`config.mk`:
```
export PLATFORM = asap7
export DESIGN_NAME = j_stlatchn
export DESIGN_NICKNAME = d
export VERILOG_FILES = /design/src/rtl/j_stlatchn.sv
export SDC_FILE = /design/constraint.sdc
export NUM_CORES = 1
export LEC_CHECK = 0
export BUFFER_PORTS_ARGS = -buffer_cell BUFx2_ASAP7_75t_R
export CORE_AREA = 1.5 1.5 13.8 20
export CORNER = TC
export CTS_CLUSTER_DIAMETER = 20
export DETAILED_ROUTE_END_ITERATION = 7
export DIE_AREA = 0 0 15.3 21.5
export HOLD_SLACK_MARGIN = 6.0
export PLACE_DENSITY_LB_ADDON = 0.15
export SLEW_MARGIN = 20
export SYNTH_ARGS = -nofsm -noshare
export SYNTH_HDL_FRONTEND = slang
export SYNTH_SLANG_ARGS = --single-unit
```
`constraint.sdc`:
```
# times in ps, capacitances in fF
create_clock -name clk -period 290 [get_ports clk]
set_input_delay 58 -clock clk [delete_from_list [all_inputs] [get_ports clk]]
set_output_delay 58 -clock clk [all_outputs]
set_load 1 [all_outputs]
```
`src/rtl/j_stlatchn.sv`:
```
// j_stlatchn: multi-channel loadable register bank with optional
// double-buffering. Staged writes become visible on q only at a commit
// handshake that lands on a safe-point strobe, so grouped control values
// change atomically.

// One channel: active register plus optional staging register and pend flag.
module j_stlatchn_ch #(
    parameter int WIDTH  = 16,
    parameter int STAGED = 1
) (
    input  logic             clk,
    input  logic             resl,
    input  logic             wr,
    input  logic [WIDTH-1:0] wr_d,
    input  logic             xfer,
    output logic [WIDTH-1:0] act,
    output logic             pend
);
    logic [WIDTH-1:0] act_q, act_d;
    logic [WIDTH-1:0] stg_q, stg_d;
    logic             pend_q, pend_d;

    // Next state. The transfer reads the old stage value, so a write on the
    // transfer edge is kept in stage and stays pending for the next commit.
    always_comb begin
        act_d  = act_q;
        stg_d  = stg_q;
        pend_d = pend_q;
        if (STAGED == 0) begin
            if (wr) act_d = wr_d;
        end else begin
            if (xfer && pend_q) begin
                act_d  = stg_q;
                pend_d = 1'b0;
            end
            if (wr) begin
                stg_d  = wr_d;
                pend_d = 1'b1;
            end
        end
    end

    // Channel state registers, cleared asynchronously.
    always_ff @(posedge clk or negedge resl) begin
        if (!resl) begin
            act_q  <= '0;
            stg_q  <= '0;
            pend_q <= 1'b0;
        end else begin
            act_q  <= act_d;
            stg_q  <= stg_d;
            pend_q <= pend_d;
        end
    end

    assign act  = act_q;
    assign pend = pend_q;
endmodule

module j_stlatchn #(
    parameter int WIDTH  = 16,
    parameter int NCH    = 4,
    parameter int CHW    = 2,
    parameter int STAGED = 1
) (
    input  logic                 clk,
    input  logic                 resl,
    input  logic                 wr_en,
    input  logic [CHW-1:0]       wr_ch,
    input  logic [WIDTH-1:0]     wr_d,
    input  logic                 commit_req,
    input  logic                 safe,
    output logic [NCH*WIDTH-1:0] q,
    output logic [WIDTH-1:0]     d1,
    output logic [NCH-1:0]       pend,
    output logic                 armed,
    output logic                 commit_ack
);
    typedef enum logic [1:0] {S_IDLE, S_ARMED, S_XFER} state_t;

    state_t         state_q;
    logic           armed_q, ack_q, req_q;
    logic           xfer_go;
    logic [NCH-1:0] hit;

    // Channel decode; an index >= NCH matches nothing and is dropped.
    always_comb begin
        hit = '0;
        for (int i = 0; i < NCH; i++)
            hit[i] = wr_en && (wr_ch == CHW'(i));
    end

    // Transfer happens on the edge that enters XFER, so q and commit_ack
    // change together in the following cycle.
    always_comb begin
        xfer_go = 1'b0;
        if (STAGED != 0)
            xfer_go = safe && ((state_q == S_IDLE && commit_req) || state_q == S_ARMED);
    end

    // Legacy transparent-mux view: write data if writing, else active value.
    always_comb begin
        d1 = '0;
        if (wr_en) d1 = wr_d;
        else
            for (int i = 0; i < NCH; i++)
                if (wr_ch == CHW'(i)) d1 = q[i*WIDTH +: WIDTH];
    end

    // Commit FSM with registered armed/ack; in direct mode only an ack per
    // commit_req rising edge is produced.
    always_ff @(posedge clk or negedge resl) begin
        if (!resl) begin
            state_q <= S_IDLE;
            armed_q <= 1'b0;
            ack_q   <= 1'b0;
            req_q   <= 1'b0;
        end else begin
            req_q   <= commit_req;
            armed_q <= 1'b0;
            ack_q   <= 1'b0;
            if (STAGED == 0) begin
                ack_q <= commit_req && !req_q;
            end else begin
                case (state_q)
                    S_IDLE: if (commit_req) begin
                        if (safe) begin
                            state_q <= S_XFER;
                            ack_q   <= 1'b1;
                        end else begin
                            state_q <= S_ARMED;
                            armed_q <= 1'b1;
                        end
                    end
                    S_ARMED: if (safe) begin
                        state_q <= S_XFER;
                        ack_q   <= 1'b1;
                    end else begin
                        armed_q <= 1'b1;
                    end
                    default: state_q <= S_IDLE;
                endcase
            end
        end
    end

    for (genvar i = 0; i < NCH; i++) begin : g_ch
        j_stlatchn_ch #(.WIDTH(WIDTH), .STAGED(STAGED)) u_ch (
            .clk  (clk),
            .resl (resl),
            .wr   (hit[i]),
            .wr_d (wr_d),
            .xfer (xfer_go),
            .act  (q[i*WIDTH +: WIDTH]),
            .pend (pend[i])
        );
    end

    assign armed      = armed_q;
    assign commit_ack = ack_q;
endmodule
```
`asap7_excerpts/config.mk`:
```
# Some lines of asap7/config.mk
# The design's config.mk overrides what is set with ?=.
export DONT_USE_CELLS          = *x1p*_ASAP7* *xp*_ASAP7*
export DONT_USE_CELLS          += SDF* ICG*
export MIN_ROUTING_LAYER       ?= M2
export MIN_CLK_ROUTING_LAYER   ?= M4
export MAX_ROUTING_LAYER       ?= M7
```
`asap7_excerpts/tech.lef`:
```
# Some lines of asap7/lef/asap7_tech_1x_201209.lef
LAYER M1
  TYPE ROUTING ;
  DIRECTION VERTICAL ;
  PITCH 0.036 ;
  WIDTH 0.018 ;
END M1
LAYER M2
  TYPE ROUTING ;
  DIRECTION HORIZONTAL ;
  WIDTH 0.018 ;
  PITCH 0.045 0.036 ;
END M2
LAYER M3
  TYPE ROUTING ;
  DIRECTION VERTICAL ;
  PITCH 0.036 ;
  WIDTH 0.018 ;
END M3
LAYER M4
  TYPE ROUTING ;
  DIRECTION HORIZONTAL ;
  PITCH 0.048 ;
  WIDTH 0.024 ;
END M4
LAYER M5
  TYPE ROUTING ;
  DIRECTION VERTICAL ;
  PITCH 0.048 ;
  WIDTH 0.024 ;
END M5
LAYER M6
  TYPE ROUTING ;
  DIRECTION HORIZONTAL ;
  PITCH 0.064 ;
  WIDTH 0.032 ;
END M6
LAYER M7
  TYPE ROUTING ;
  DIRECTION VERTICAL ;
  PITCH 0.064 ;
  WIDTH 0.032 ;
  TYPE ROUTING ;
  DIRECTION VERTICAL ;
END M7
# Some lines of asap7/lef/asap7sc7p5t_28_R_1x_220121a.lef
SITE asap7sc7p5t
  CLASS CORE ;
  SIZE 0.054 BY 0.270 ;
END asap7sc7p5t
```
`asap7_excerpts/setRC.tcl`:
```
# Some lines of asap7/setRC.tcl
# kohm/um and fF/um, for estimates until the routed wires are extracted.
set_layer_rc -layer M2 -resistance 4.62311E-02 -capacitance 1.84542E-01
set_layer_rc -layer M3 -resistance 3.63251E-02 -capacitance 1.53955E-01
set_layer_rc -layer M4 -resistance 2.03083E-02 -capacitance 1.89434E-01
set_layer_rc -layer M5 -resistance 1.93005E-02 -capacitance 1.71593E-01
set_layer_rc -layer M6 -resistance 1.18619E-02 -capacitance 1.76146E-01
set_layer_rc -layer M7 -resistance 1.25311E-02 -capacitance 1.47030E-01
set_wire_rc -signal -resistance 3.23151E-02 -capacitance 1.73323E-01
set_wire_rc -clock -resistance 5.13971E-02 -capacitance 1.44549E-01
```
`asap7_excerpts/cells.lib`:
```
/* Parts of the Liberty data used for synthesis and timing (excerpt, values as in the source). It
   holds, for a selection of cell families, the type with the most instances after synthesis of run
   1. It also covers part of the worst setup path after layout of run 1. Delay tables are given for
   some arcs of that path, cut to the rows and columns near its slews and loads. Where several
   tables fit an arc's edges, the slowest sets its delay; tables that set no delay on this path are
   left out. Units and nominal conditions, the same in each file, are given once. Everything else is
   left out. */
/* asap7/lib/NLDM/asap7sc7p5t_AO_RVT_TT_nldm_211120.lib.gz */
library (asap7sc7p5t_AO_RVT_TT_nldm_211120) {
  delay_model : table_lookup;
  capacitive_load_unit (1,ff);
  leakage_power_unit : "1pW";
  time_unit : "1ps";
  voltage_unit : "1V";
  nom_temperature : 25;
  nom_voltage : 0.7;
  operating_conditions (PVT_0P7V_25C) {
    process : 1;
    temperature : 25;
    voltage : 0.7;
  }
  lu_table_template (delay_template_7x7_x1) {
    variable_1 : input_net_transition;
    variable_2 : total_output_net_capacitance;
  }
  cell (AO21x1_ASAP7_75t_R) {
    area : 0.08748;
    leakage_power () {
      value : 121.333;
    }
    pin (Y) {
      direction : output;
      function : "(A1 * A2) + (B)";
      max_capacitance : 46.08;
    }
    pin (A1) {
      direction : input;
      capacitance : 0.556025;
    }
    pin (A2) {
      direction : input;
      capacitance : 0.57002;
    }
    pin (B) {
      direction : input;
      capacitance : 0.570737;
    }
  }
  cell (AO221x2_ASAP7_75t_R) {
    area : 0.16038;
    pin (Y) {
      direction : output;
      function : "(A1 * A2) + (B1 * B2) + (C)";
      max_capacitance : 92.16;
      timing () {
        related_pin : "C";
        timing_sense : positive_unate;
        timing_type : combinational;
        when : "(A1 * !A2 * B1 * !B2)";
        cell_fall (delay_template_7x7_x1) {
          index_1 ("5, 10, 20");
          index_2 ("1.44, 2.88");
          values ( \
            "35.9169, 40.0922", \
            "37.1842, 41.3602", \
            "39.6526, 43.8206" \
          );
        }
      }
    }
    pin (A1) {
      direction : input;
      capacitance : 0.47135;
    }
    pin (A2) {
      direction : input;
      capacitance : 0.437134;
    }
    pin (B1) {
      direction : input;
      capacitance : 0.517559;
    }
    pin (B2) {
      direction : input;
      capacitance : 0.484716;
    }
    pin (C) {
      direction : input;
      capacitance : 0.481283;
    }
  }
}
/* asap7/lib/NLDM/asap7sc7p5t_OA_RVT_TT_nldm_211120.lib.gz */
library (asap7sc7p5t_OA_RVT_TT_nldm_211120) {
  lu_table_template (delay_template_7x7_x1) {
    variable_1 : input_net_transition;
    variable_2 : total_output_net_capacitance;
  }
  cell (OA211x2_ASAP7_75t_R) {
    area : 0.11664;
    pin (Y) {
      direction : output;
      function : "(A1 * B * C) + (A2 * B * C)";
      max_capacitance : 92.16;
      timing () {
        related_pin : "B";
        timing_sense : positive_unate;
        timing_type : combinational;
        when : "(A1 * A2 * C)";
        cell_fall (delay_template_7x7_x1) {
          index_1 ("10, 20");
          index_2 ("1.44, 2.88");
          values ( \
            "36.8354, 40.8781", \
            "40.1358, 44.159" \
          );
        }
      }
    }
    pin (A1) {
      direction : input;
      capacitance : 0.488092;
    }
    pin (A2) {
      direction : input;
      capacitance : 0.516908;
    }
    pin (B) {
      direction : input;
      capacitance : 0.393812;
    }
    pin (C) {
      direction : input;
      capacitance : 0.404454;
    }
  }
}
/* asap7/lib/NLDM/asap7sc7p5t_SEQ_RVT_TT_nldm_220123.lib */
library (asap7sc7p5t_SEQ_RVT_TT_nldm_220123) {
  lu_table_template (delay_template_7x7) {
    variable_1 : input_net_transition;
    variable_2 : total_output_net_capacitance;
  }
  cell (DFFASRHQNx1_ASAP7_75t_R) {
    area : 0.37908;
    leakage_power () {
      value : 288.555;
    }
    pin (QN) {
      direction : output;
      function : "IQN";
      max_capacitance : 46.08;
      timing () {
        related_pin : "CLK";
        timing_sense : non_unate;
        timing_type : rising_edge;
        cell_rise (delay_template_7x7) {
          index_1 ("10, 20, 40");
          index_2 ("0.72, 1.44, 2.88");
          values ( \
            "53.0107, 58.1956, 66.7304", \
            "56.3661, 61.5683, 70.0939", \
            "61.9452, 67.1315, 75.668" \
          );
        }
      }
    }
    pin (CLK) {
      direction : input;
      capacitance : 0.462899;
    }
    pin (D) {
      direction : input;
      capacitance : 0.561679;
    }
    pin (RESETN) {
      direction : input;
      capacitance : 0.73979;
    }
    pin (SETN) {
      direction : input;
      capacitance : 1.07945;
    }
    ff (IQN,IQNN) {
      clear : "!SETN";
      clocked_on : "CLK";
      next_state : "!D";
      preset : "!RESETN";
    }
  }
}
/* asap7/lib/NLDM/asap7sc7p5t_SIMPLE_RVT_TT_nldm_211120.lib.gz */
library (asap7sc7p5t_SIMPLE_RVT_TT_nldm_211120) {
  lu_table_template (delay_template_7x7_x1) {
    variable_1 : input_net_transition;
    variable_2 : total_output_net_capacitance;
  }
  cell (NAND2x1_ASAP7_75t_R) {
    area : 0.08748;
    leakage_power () {
      value : 91.2355;
    }
    pin (Y) {
      direction : output;
      function : "(!A) + (!B)";
      max_capacitance : 46.08;
      timing () {
        related_pin : "A";
        timing_sense : negative_unate;
        timing_type : combinational;
        cell_fall (delay_template_7x7_x1) {
          index_1 ("20, 40");
          index_2 ("0.72, 1.44");
          values ( \
            "10.6367, 13.1409", \
            "13.2224, 16.3091" \
          );
        }
      }
    }
    pin (A) {
      direction : input;
      capacitance : 0.990183;
    }
    pin (B) {
      direction : input;
      capacitance : 0.990331;
    }
  }
}
```
The excerpt's cells in the synthesized netlist of run 1.
Instances and area: DFFASRHQNx1 (count 136, area of all instances 51.555 µm²); AO21x1 (count 82, area of all instances 7.173 µm²); NAND2x1 (count 81, area of all instances 7.086 µm²); OA211x2 (count 20, area of all instances 2.333 µm²); AO221x2 (count 9, area of all instances 1.443 µm²); types not in the excerpt (17) (count 288, area of all instances 25.092 µm²); total (count 616, area of all instances 94.683 µm²).

Worst setup path after layout of run 1, arc by arc. Extracted parasitics: loads include the wires, and delays are computed at the effective capacitance, not at the whole load.

Path kind: register to output. Clock arrival at the launching flip-flop: 83.5 ps.

Arcs: DFFASRHQNx1 (pins CLK->QN, edges rise->rise, input wire delay 0.0 ps, input transition 15.0 ps, load 2.73 fF, arc delay 67.3 ps); NAND2x1 (pins A->Y, edges rise->fall, input wire delay 0.6 ps, input transition 38.5 ps, load 0.47 fF, arc delay 11.9 ps); OA211x2 (pins B->Y, edges fall->fall, input wire delay 0.0 ps, input transition 11.4 ps, load 0.53 fF, arc delay 34.8 ps); AO221x2 (pins C->Y, edges fall->fall, input wire delay 0.0 ps, input transition 12.4 ps, load 1.22 fF, arc delay 37.1 ps); BUFx3 (pins A->Y, edges fall->fall, input wire delay 0.2 ps, input transition 13.7 ps, load 1.32 fF, arc delay 19.5 ps).

Arrival: 255.1 ps. Required time: 232.0 ps. Setup slack: -23.1 ps.

==> impl_metrics.yaml, run 1 <==
drt:
  first_pass_iters: 4
  finalWirelength_um: 2080
  wire_per_inst_um: 2.04
  drtIter0Drc: 171
  drcViolationCount: 0
  vias: 6373
  antenna_left: 0
  viasPerCell: 6.27
timing:
  setup_viol: 16
  fmax_ghz: 3.19
  fin_ws_ps: -23.1
  slew_violations: 0
  fin_crit_ps: 313
  rsz0062_at_grt: "true"
  skew_ps: 5.14
  tns_ps: -318
  hold_viol: 0
  max_slew_margin_pct: 51.5
  tightest_slew_ps: 155
  period_share_pct: 108
clocking:
  clock_path_buffers: 2
  post_cts.repair.setup_buffers: 0
  tritoncts.num_buffers: 17
  cts_tree: "built"
  cts_root_buffer: "BUFx4"
  insertion_delay_ps: 84
  clkTransAtPathRegs_ps: 15
  cts_sinks: 136
  htreeDepth: 4
final_layout:
  n_antenna_cell: 0
  fillers: 1234
  syn_to_final_growth_pct: 22.3
  num-nets-final: 891
  multi_input_comb_area_sq_um: 34.0
  stdcell_area_sq_um: 116
  ff_latch_area_sq_um: 51.6
  layout-drive-gt1-share_pct: 31.8
yosys:
  yosys.area.top_type: "DFFASRHQNx1"
  synth.most_common_cell: "DFFASRHQNx1"
  synth_flop_cell: "DFFASRHQNx1"
  ys_types: 22
  ys_ff_latch: 136
  synth_commonest_cells: "136 x DFFASRHQNx1, 82 x AO21x1, 81 x NAND2x1, 79 x NOR2x1, 74 x INVx1"
  synth_top_area_share_pct: 54.5
  syn-cell-area_sq_um: 94.7
  synth_area_leaders: "DFFASRHQNx1 54%, AO21x1 7.6%, NAND2x1 7.5%"
  yosysSeqAreaShare_pct: 54.5
  synth-warning-count: 1
  synth_cells: 616
  async_flop_share_pct: 100
  syn_avg_cell_area_sq_um: 0.154
setup_path:
  crit_path_start_kind: "flip-flop"
  critical_path.max_stage_delay_ps: 67
  worst_path_max_delay_cell: "DFFASRHQNx1"
  ff2ff_path_depth: 4
  cp-end-kind: "output pin"
  critical_path_arrival_ps: 255
  path_cells: "NAND2x1 -> OA211x2 -> AO221x2 -> BUFx3"
  cp.required_ps: 232
  worstSetupPathType: "flip-flop to output pin"
  worst-path-max-fanout: 2
floorplan:
  core_area_sq_um: 225
  initial_utilization_pct: 42.1
  ioPinCount: 109
  dieArea_sq_um: 329
  rows: 68
  die_x_um: 15.3
  die_h_um: 21.5
global_route:
  grt_use_m3_pct: 14.7
  grt_start_max_net_pins: 51
  grt_usage_pct: 7.81
  grt_pass1_wl_um: 3220
  grt_overflow_total: 0
  use_m4_pct: 3.25
  busiest_layer: "M2"
  first_global_vias: 5812
  grt_use_m2_pct: 18.1
power:
  power_density_nw_per_um2: 17100
  leakagePower_uw: 0.0746
  total_power_uw: 1980
  ir_worst_vdd_uv: 4650
worst_hold_path:
  worstHoldPathType: "primary input to flip-flop"
  holdPathStages: 2
run:
  cap_violations: 0
placement:
  hpwl_um: 1550
  postPlaceCellArea_sq_um: 109
  io_buffers: 108
  place.gp.congestion: 0.536
run_status:
  run_status: "complete, but fails checks"
  failed_checks: "negative setup slack"
## cells in the final DEF, fill, tap and decap left out, drive strengths merged
cell / instances
DFFASRHQN: 136
OR4: 2
BUF: 165
OA21: 66
NOR2: 79
TIEHI: 136
AO21: 82
OR2: 1
INV: 89
AND2: 2
AO221: 16
NAND2: 81
AND3: 6
OA211: 20
## sequential cells by signal (all words and copies together) (netlist names)
| name | cells |
|---|---|
| state_q | 2 |
| armed | 1 |
| g_ch.u_ch.stg_q | 64 |
| commit_ack | 1 |
| g_ch.u_ch.act | 64 |
| g_ch.u_ch.pend | 4 |
## power breakdown
part           switching, uW  internal (uW)
Clock                    225            307
Combinational            294            332
Sequential               105            720
Total                    624           1360
## through the flow
step                      util, %  cells  hold slack (ps)  setup WS (ps)
after floorplan                 -    751             36.8           50.3
final                        51.5   1017             8.27          -23.1
after detailed placement     48.6    967             68.0           5.44
after global routing         51.5   1017             6.27          -34.3
after CTS                    51.5   1017             9.26          -26.3
after global placement       48.6    967             67.6           9.09
## layer usage
layer	routed length [um]	part of all wire, %	vias up
M6	0	0	0
M2	787	38	3577
M5	80	3.8	0
M3	983	47	374
M1	-	-	2348
M4	225	11	74
M7	0	0	-
## critical path, delay by kind of cell, from the launching register on
family                 cells  cell delay (ps)
flip-flops                 1               67
AO/OA/AOI/OAI              2               72
buffers and inverters      1               19
AND/OR/NAND/NOR            1               12
## logic make-up after synthesis
| logic type | count (synthesis) | share of synthesized area, % |
|---|---|---|
| AO/OA/AOI/OAI | 184 | 19.8 |
| AND/OR/NAND/NOR | 171 | 16.1 |
| flip-flops | 136 | 54.5 |
| buffers and inverters | 124 | 9.61 |
| other | 1 | 0.0462 |
## what timing repair did
action | 4_1_cts | 5_1_grt
pin swaps | 32 | 1
endpoints found under the hold margin | 75 | 0
endpoints found under the setup margin | 16 | 16
gates resized for setup | 16 | 0
hold buffers | 18 | 0
## worst paths after layout
check	start	end	slack [ps]
worst max-delay path	g_ch[2].u_ch.act[11]$_DFFE_PN0P_	d1[11]	-23
worst min-delay path	wr_d[9]	g_ch[3].u_ch.stg_q[9]$_DFFE_PN0P_	8
worst max register to register	state_q[1]$_DFFE_PN0P_	g_ch[1].u_ch.act[6]$_DFFE_PN0P_	16
worst min register to register	g_ch[1].u_ch.stg_q[15]$_DFFE_PN0P_	g_ch[1].u_ch.act[15]$_DFFE_PN0P_	68
max in group asynchronous	resl	g_ch[3].u_ch.stg_q[1]$_DFFE_PN0P_	224
min in group asynchronous	resl	g_ch[0].u_ch.act[11]$_DFFE_PN0P_	24
## area by class of cell
class	instances	area share, %
Tie cell	136	5.14
Inverter	79	3.05
Clock inverter	10	0.705
Tap cell	136	3.42
Sequential cell	136	44.5
Multi-Input combinational cell	355	29.3
Clock buffer	22	3.60
Timing Repair Buffer	143	10.2
Power figures use the tool's default switching activity.
==> run 2: changes to the inputs <==
Settings changed: CAP_MARGIN set to 10, CELL_PAD_IN_SITES_DETAIL_PLACEMENT set to 0, CELL_PAD_IN_SITES_GLOBAL_PLACEMENT set to 2, CORE_AREA 1.5 1.5 13.8 20 to 1.5 1.5 14.4 20.9, DIE_AREA 0 0 15.3 21.5 to 0 0 15.9 22.4.
==> run 2 against run 1 <==
Compared with the run above:
- the run still ends with negative setup slack unresolved
- core utilization shrank 4.0 points
- worst hold slack gained 6.5 ps
- final cell count grew 1.5%
- largest power group unchanged
- routed wire length grew 3.7%
==> impl_metrics.yaml, run 2 (synthesis gave the netlist of run 1 again) <==
setup_path:
  path_buf_inv: 1
  cpLargestDelayFamily: "compound AO/OA/AOI/OAI gates"
  ff2ff_path_depth: 5
  rrSetupSlack_ps: 28
  worst-path-max-fanout: 2
  worst_path_max_delay_cell: "DFFASRHQNx1"
  cp-end-kind: "output pin"
  worstSetupPathType: "flip-flop to output pin"
  rr_startpoint: "state_q[1]$_DFFE_PN0P_"
  path_cells: "NAND2x1 -> OA211x2 -> AO221x2 -> BUFx3"
  critical_path_arrival_ps: 259
  crit_path_start_kind: "flip-flop"
  cp.required_ps: 232
  critical_path.max_stage_delay_ps: 67
  r2r_end: "g_ch[2].u_ch.act[7]$_DFFE_PN0P_"
clocking:
  cts_sinks: 136
  clock_path_buffers: 2
  cts_tree: "built"
  tritoncts.num_buffers: 17
  htreeDepth: 4
  clkTransAtPathRegs_ps: 15
  cts_root_buffer: "BUFx4"
  insertion_delay_ps: 84
worst_hold_path:
  min_from: "safe"
  whs_endpoint: "armed$_DFF_PN0_"
  worstHoldPathType: "primary input to flip-flop"
  holdPathStages: 4
timing:
  setup_viol: 16
  fin_ws_ps: -26.7
  rsz0062_at_grt: "true"
  max_slew_margin_pct: 59.9
  tightest_slew_ps: 128
  fmax_ghz: 3.16
  fin_crit_ps: 317
  tns_ps: -325
  period_share_pct: 109
  slew_violations: 0
  hold_viol: 0
  skew_ps: 5.31
final_layout:
  layout-drive-gt1-share_pct: 32.5
  final_cell_mix: "136 x DFFASRHQNx1, 136 x TIEHIx1, 110 x BUFx2"
  num-nets-final: 900
  syn_to_final_growth_pct: 23.5
  fin_util_pct: 47.5
  final_cell_count_no_fill: 1032
  n_antenna_cell: 0
global_route:
  grt_overflow_total: 0
  first_global_vias: 5925
  grt_usage_pct: 7.52
  grt_pass1_wl_um: 3350
  grt_start_max_net_pins: 42
floorplan:
  initial_utilization_pct: 38.4
  rows: 71
  ioPinCount: 109
  core_area_sq_um: 246
  die_h_um: 22.4
  dieArea_sq_um: 356
  die_x_um: 15.9
placement:
  place.gp.congestion: 0.559
  post-place-cells: 979
  io_buffers: 108
  hpwl_um: 1630
power:
  ir_worst_vdd_uv: 4410
  power_density_nw_per_um2: 17300
  leakagePower_uw: 0.0759
drt:
  finalWirelength_um: 2160
  vias: 6435
  dr_wl_m4_um: 178
  drtIter0Drc: 163
  antenna_left: 0
  viasPerCell: 6.24
  wl_m3_um: 1010
  first_pass_iters: 4
  wire_per_inst_um: 2.09
  drcViolationCount: 0
  wl_m2_um: 891
run_status:
  run_status: "complete, but fails checks"
  failed_checks: "negative setup slack"
run:
  cap_violations: 0
-- run 2: layer usage --
layer | vias to the layer above | part of all wire, % | global-route usage, %
M7 | - | 0 | 0
M6 | 0 | 0 | 0
M5 | 0 | 3.4 | 2.23
M4 | 70 | 8.3 | 2.67
M3 | 319 | 47 | 14.0
M2 | 3680 | 41 | 18.2
M1 | 2366 | - | -
-- run 2: area by class of cell --
type | count | area, sq um
clock buffers | 23 | 4.51
clock inverters | 9 | 0.729
fillers | 1327 | 129
inverters | 79 | 3.53
multi-input cells | 355 | 34.0
flip-flops and latches | 136 | 51.6
well taps | 142 | 4.14
tie cells | 136 | 5.95
repair buffers | 152 | 12.5
-- run 2: timing repair --
item | 4_1_cts | 5_1_grt
setup buffers | 2 | 0
resized for setup | 16 | 0
endpoints found under the setup margin | 16 | 16
pin swaps | 32 | 2
hold buffers | 17 | 2
endpoints found under the hold margin | 95 | 2
-- run 2: worst min-delay path, delay by kind of cell --
family,cells,cell delay [ps]
buf+inv,3,39
simple gates,1,16
-- run 2: worst max-delay path by stage --
stage / depth (start not counted) / start / slack (ps) / to
after floorplan: 5 / wr_en / 50 / d1[10]
final: 4 / g_ch[2].u_ch.act[5]$_DFFE_PN0P_ / -27 / d1[5]
after detailed placement: 6 / wr_ch[1] / 6 / d1[7]
after global placement: 6 / wr_ch[1] / 9 / d1[10]
after global routing: 4 / g_ch[2].u_ch.act[11]$_DFFE_PN0P_ / -36 / d1[11]
after CTS: 4 / g_ch[2].u_ch.act[5]$_DFFE_PN0P_ / -30 / d1[5]
-- run 2: per-stage QoR --
step	hold slack, ps	area [sq um]	power (uW)	setup WS, ps
3_3_place_gp	67.8	110	1460	9.14
3_5_place_dp	71.1	110	1460	5.71
5_1_grt	10.4	117	2090	-36.5
6_report	14.8	117	2020	-26.7
2_1_floorplan	36.8	101	1240	50.3
4_1_cts	6.55	117	2030	-29.7
-- run 2: power breakdown --
part	internal (uW)	switching [uW]	total, uW	leakage (uW)
Sequential	720	107	827	0.0242
Clock	331	226	557	0.00749
Combinational	337	297	634	0.0442
Total	1390	630	2020	0.0759
==> run 3: changes to the inputs <==
Settings changed: CORE_AREA 1.5 1.5 14.4 20.9 to 1.5 1.5 17.2 17.4, DIE_AREA 0 0 15.9 22.4 to 0 0 18.7 18.9.
==> run 3 against run 2 <==
Compared with the run above:
- core utilization is 0.31 points lower
- count of clock-buffer cells in the layout is 4 lower
- global-route usage is 0.22 points higher
- design area is 1.1% lower
- routed wire length is 3.9% higher
- final cell count is 2.8% lower
- sequential cell count stayed put
- sequential share of layout area is 0.50 points higher
- critical path type unchanged
- die area is 0.77% lower
- the run still ends with negative setup slack unresolved
- clock power is 5.9% lower
==> impl_metrics.yaml, run 3 (synthesis gave the netlist of run 1 again) <==
setup_path:
  worstSetupPathType: "flip-flop to output pin"
  rrSetupSlack_ps: 32
  critical_path_arrival_ps: 259
  ff2ff_path_depth: 5
  path_cells: "NAND2x1 -> OA211x2 -> AO221x2 -> BUFx3"
  cpLargestDelayFamily: "compound AO/OA/AOI/OAI gates"
  cp.required_ps: 232
  r2r_end: "g_ch[3].u_ch.act[11]$_DFFE_PN0P_"
  crit_path_start_kind: "flip-flop"
  rr_startpoint: "state_q[1]$_DFFE_PN0P_"
  worst-path-max-fanout: 2
  critical_path.max_stage_delay_ps: 68
  path_buf_inv: 1
  worst_path_max_delay_cell: "DFFASRHQNx1"
  cp-end-kind: "output pin"
clocking:
  clkTransAtPathRegs_ps: 17
  insertion_delay_ps: 86
  tritoncts.num_buffers: 17
  clock_path_buffers: 2
  cts_sinks: 136
  cts_tree: "built"
  htreeDepth: 4
  cts_root_buffer: "BUFx4"
global_route:
  grt_overflow_total: 0
  grt_pass1_wl_um: 3430
  grt_start_max_net_pins: 40
  grt_usage_pct: 7.74
  first_global_vias: 5929
timing:
  fmax_ghz: 3.16
  fin_ws_ps: -26.8
  skew_ps: 6.10
  fin_crit_ps: 317
  max_slew_margin_pct: 67.5
  tightest_slew_ps: 104
  hold_viol: 0
  setup_viol: 16
  whs_ps: 13.7
  rsz0062_at_grt: "true"
  period_share_pct: 109
  slew_violations: 0
power:
  ir_worst_vdd_uv: 4910
  clockPowerShare_pct: 26.4
  power_density_nw_per_um2: 17200
  p_switching_uw: 644
  p_sw_share_pct: 32.5
  combPwrFrac_pct: 32.1
  total_power_uw: 1980
  leakagePower_uw: 0.0751
  intPower_uw: 1340
  seq_power_share_pct: 41.5
drt:
  finalWirelength_um: 2240
  wl_m3_um: 1170
  dr_wl_m4_um: 153
  antenna_left: 0
  drtIter0Drc: 154
  viasPerCell: 6.39
  wl_m2_um: 867
  vias: 6413
  wire_per_inst_um: 2.23
  first_pass_iters: 3
  drcViolationCount: 0
floorplan:
  rows: 58
  core_area_sq_um: 245
  dieArea_sq_um: 353
  die_h_um: 18.9
  initial_utilization_pct: 38.6
  ioPinCount: 109
  die_x_um: 18.7
placement:
  place.gp.congestion: 0.537
  postPlaceCellArea_sq_um: 109
  io_buffers: 108
  hpwl_um: 1640
  pre_cts_ws_ps: -0.442
  post-place-cells: 950
final_layout:
  stdcell_area_sq_um: 116
  final_cell_mix: "136 x DFFASRHQNx1, 136 x TIEHIx1, 111 x BUFx2"
  num-nets-final: 898
  ff_latch_area_sq_um: 51.6
  fillers: 1349
  final_cell_count_no_fill: 1003
  layout-drive-gt1-share_pct: 32.2
  multi_input_comb_area_sq_um: 34.0
  n_antenna_cell: 0
  syn_to_final_growth_pct: 22.1
run_status:
  run_status: "complete, but fails checks"
  failed_checks: "negative setup slack"
run:
  cap_violations: 0
worst_hold_path:
  holdPathStages: 4
  whs_endpoint: "state_q[0]$_DFFE_PN0P_"
  worstHoldPathType: "primary input to flip-flop"
  min_from: "safe"
## run 3: worst max-delay path by stage
| stage | startpoint | to | depth (start not counted) |
|---|---|---|---|
| floorplan | wr_en | d1[10] | 5 |
| global placement | wr_en | d1[14] | 5 |
| CTS | g_ch[2].u_ch.act[10]$_DFFE_PN0P_ | d1[10] | 4 |
| global route | g_ch[2].u_ch.act[11]$_DFFE_PN0P_ | d1[11] | 4 |
| detailed placement | wr_en | d1[12] | 5 |
| finish | g_ch[2].u_ch.act[11]$_DFFE_PN0P_ | d1[11] | 4 |
## run 3: worst min-delay path, delay by kind of cell
kind                   cells  cell delay (ps)
buffers and inverters      3               39
AND/OR/NAND/NOR            1               16
## run 3: what timing repair did
action	4_1_cts	5_1_grt
setup buffers	2	1
resized for setup	16	1
pin swaps	12	5
endpoints found under the setup margin	16	16
hold buffers	16	3
endpoints found under the hold margin	62	6
## run 3: layout make-up
class / count / share of cell area [%]
clock buffers: 19 / 3.13
clock inverters: 12 / 1.02
inverters: 79 / 3.05
multi-input cells: 355 / 29.4
flip-flops and latches: 136 / 44.6
well taps: 116 / 2.93
tie cells: 136 / 5.15
repair buffers: 150 / 10.7
## run 3: per-layer routing
layer	track usage, %	part of all wire (%)	vias to the layer above
M7	0	0	-
M6	0	0	0
M5	1.82	2.2	0
M4	2.66	6.8	58
M3	16.3	52	293
M2	17.0	39	3701
M1	-	-	2361
## run 3: power by group through the flow
stage / combinational, uW / clock (uW) / sequential (uW)
2_1_floorplan: 424 / 0 / 817
3_3_place_gp: 627 / 0 / 837
3_5_place_dp: 628 / 0 / 838
4_1_cts: 644 / 531 / 828
5_1_grt: 678 / 549 / 834
6_report: 636 / 524 / 824
## run 3: through the flow
stage	TNS (ps)	utilization (%)
after global routing	-531	47.1
after detailed placement	-1.03	44.4
final	-368	47.1
after global placement	0	44.4
after floorplan	0	-
after CTS	-413	47.0
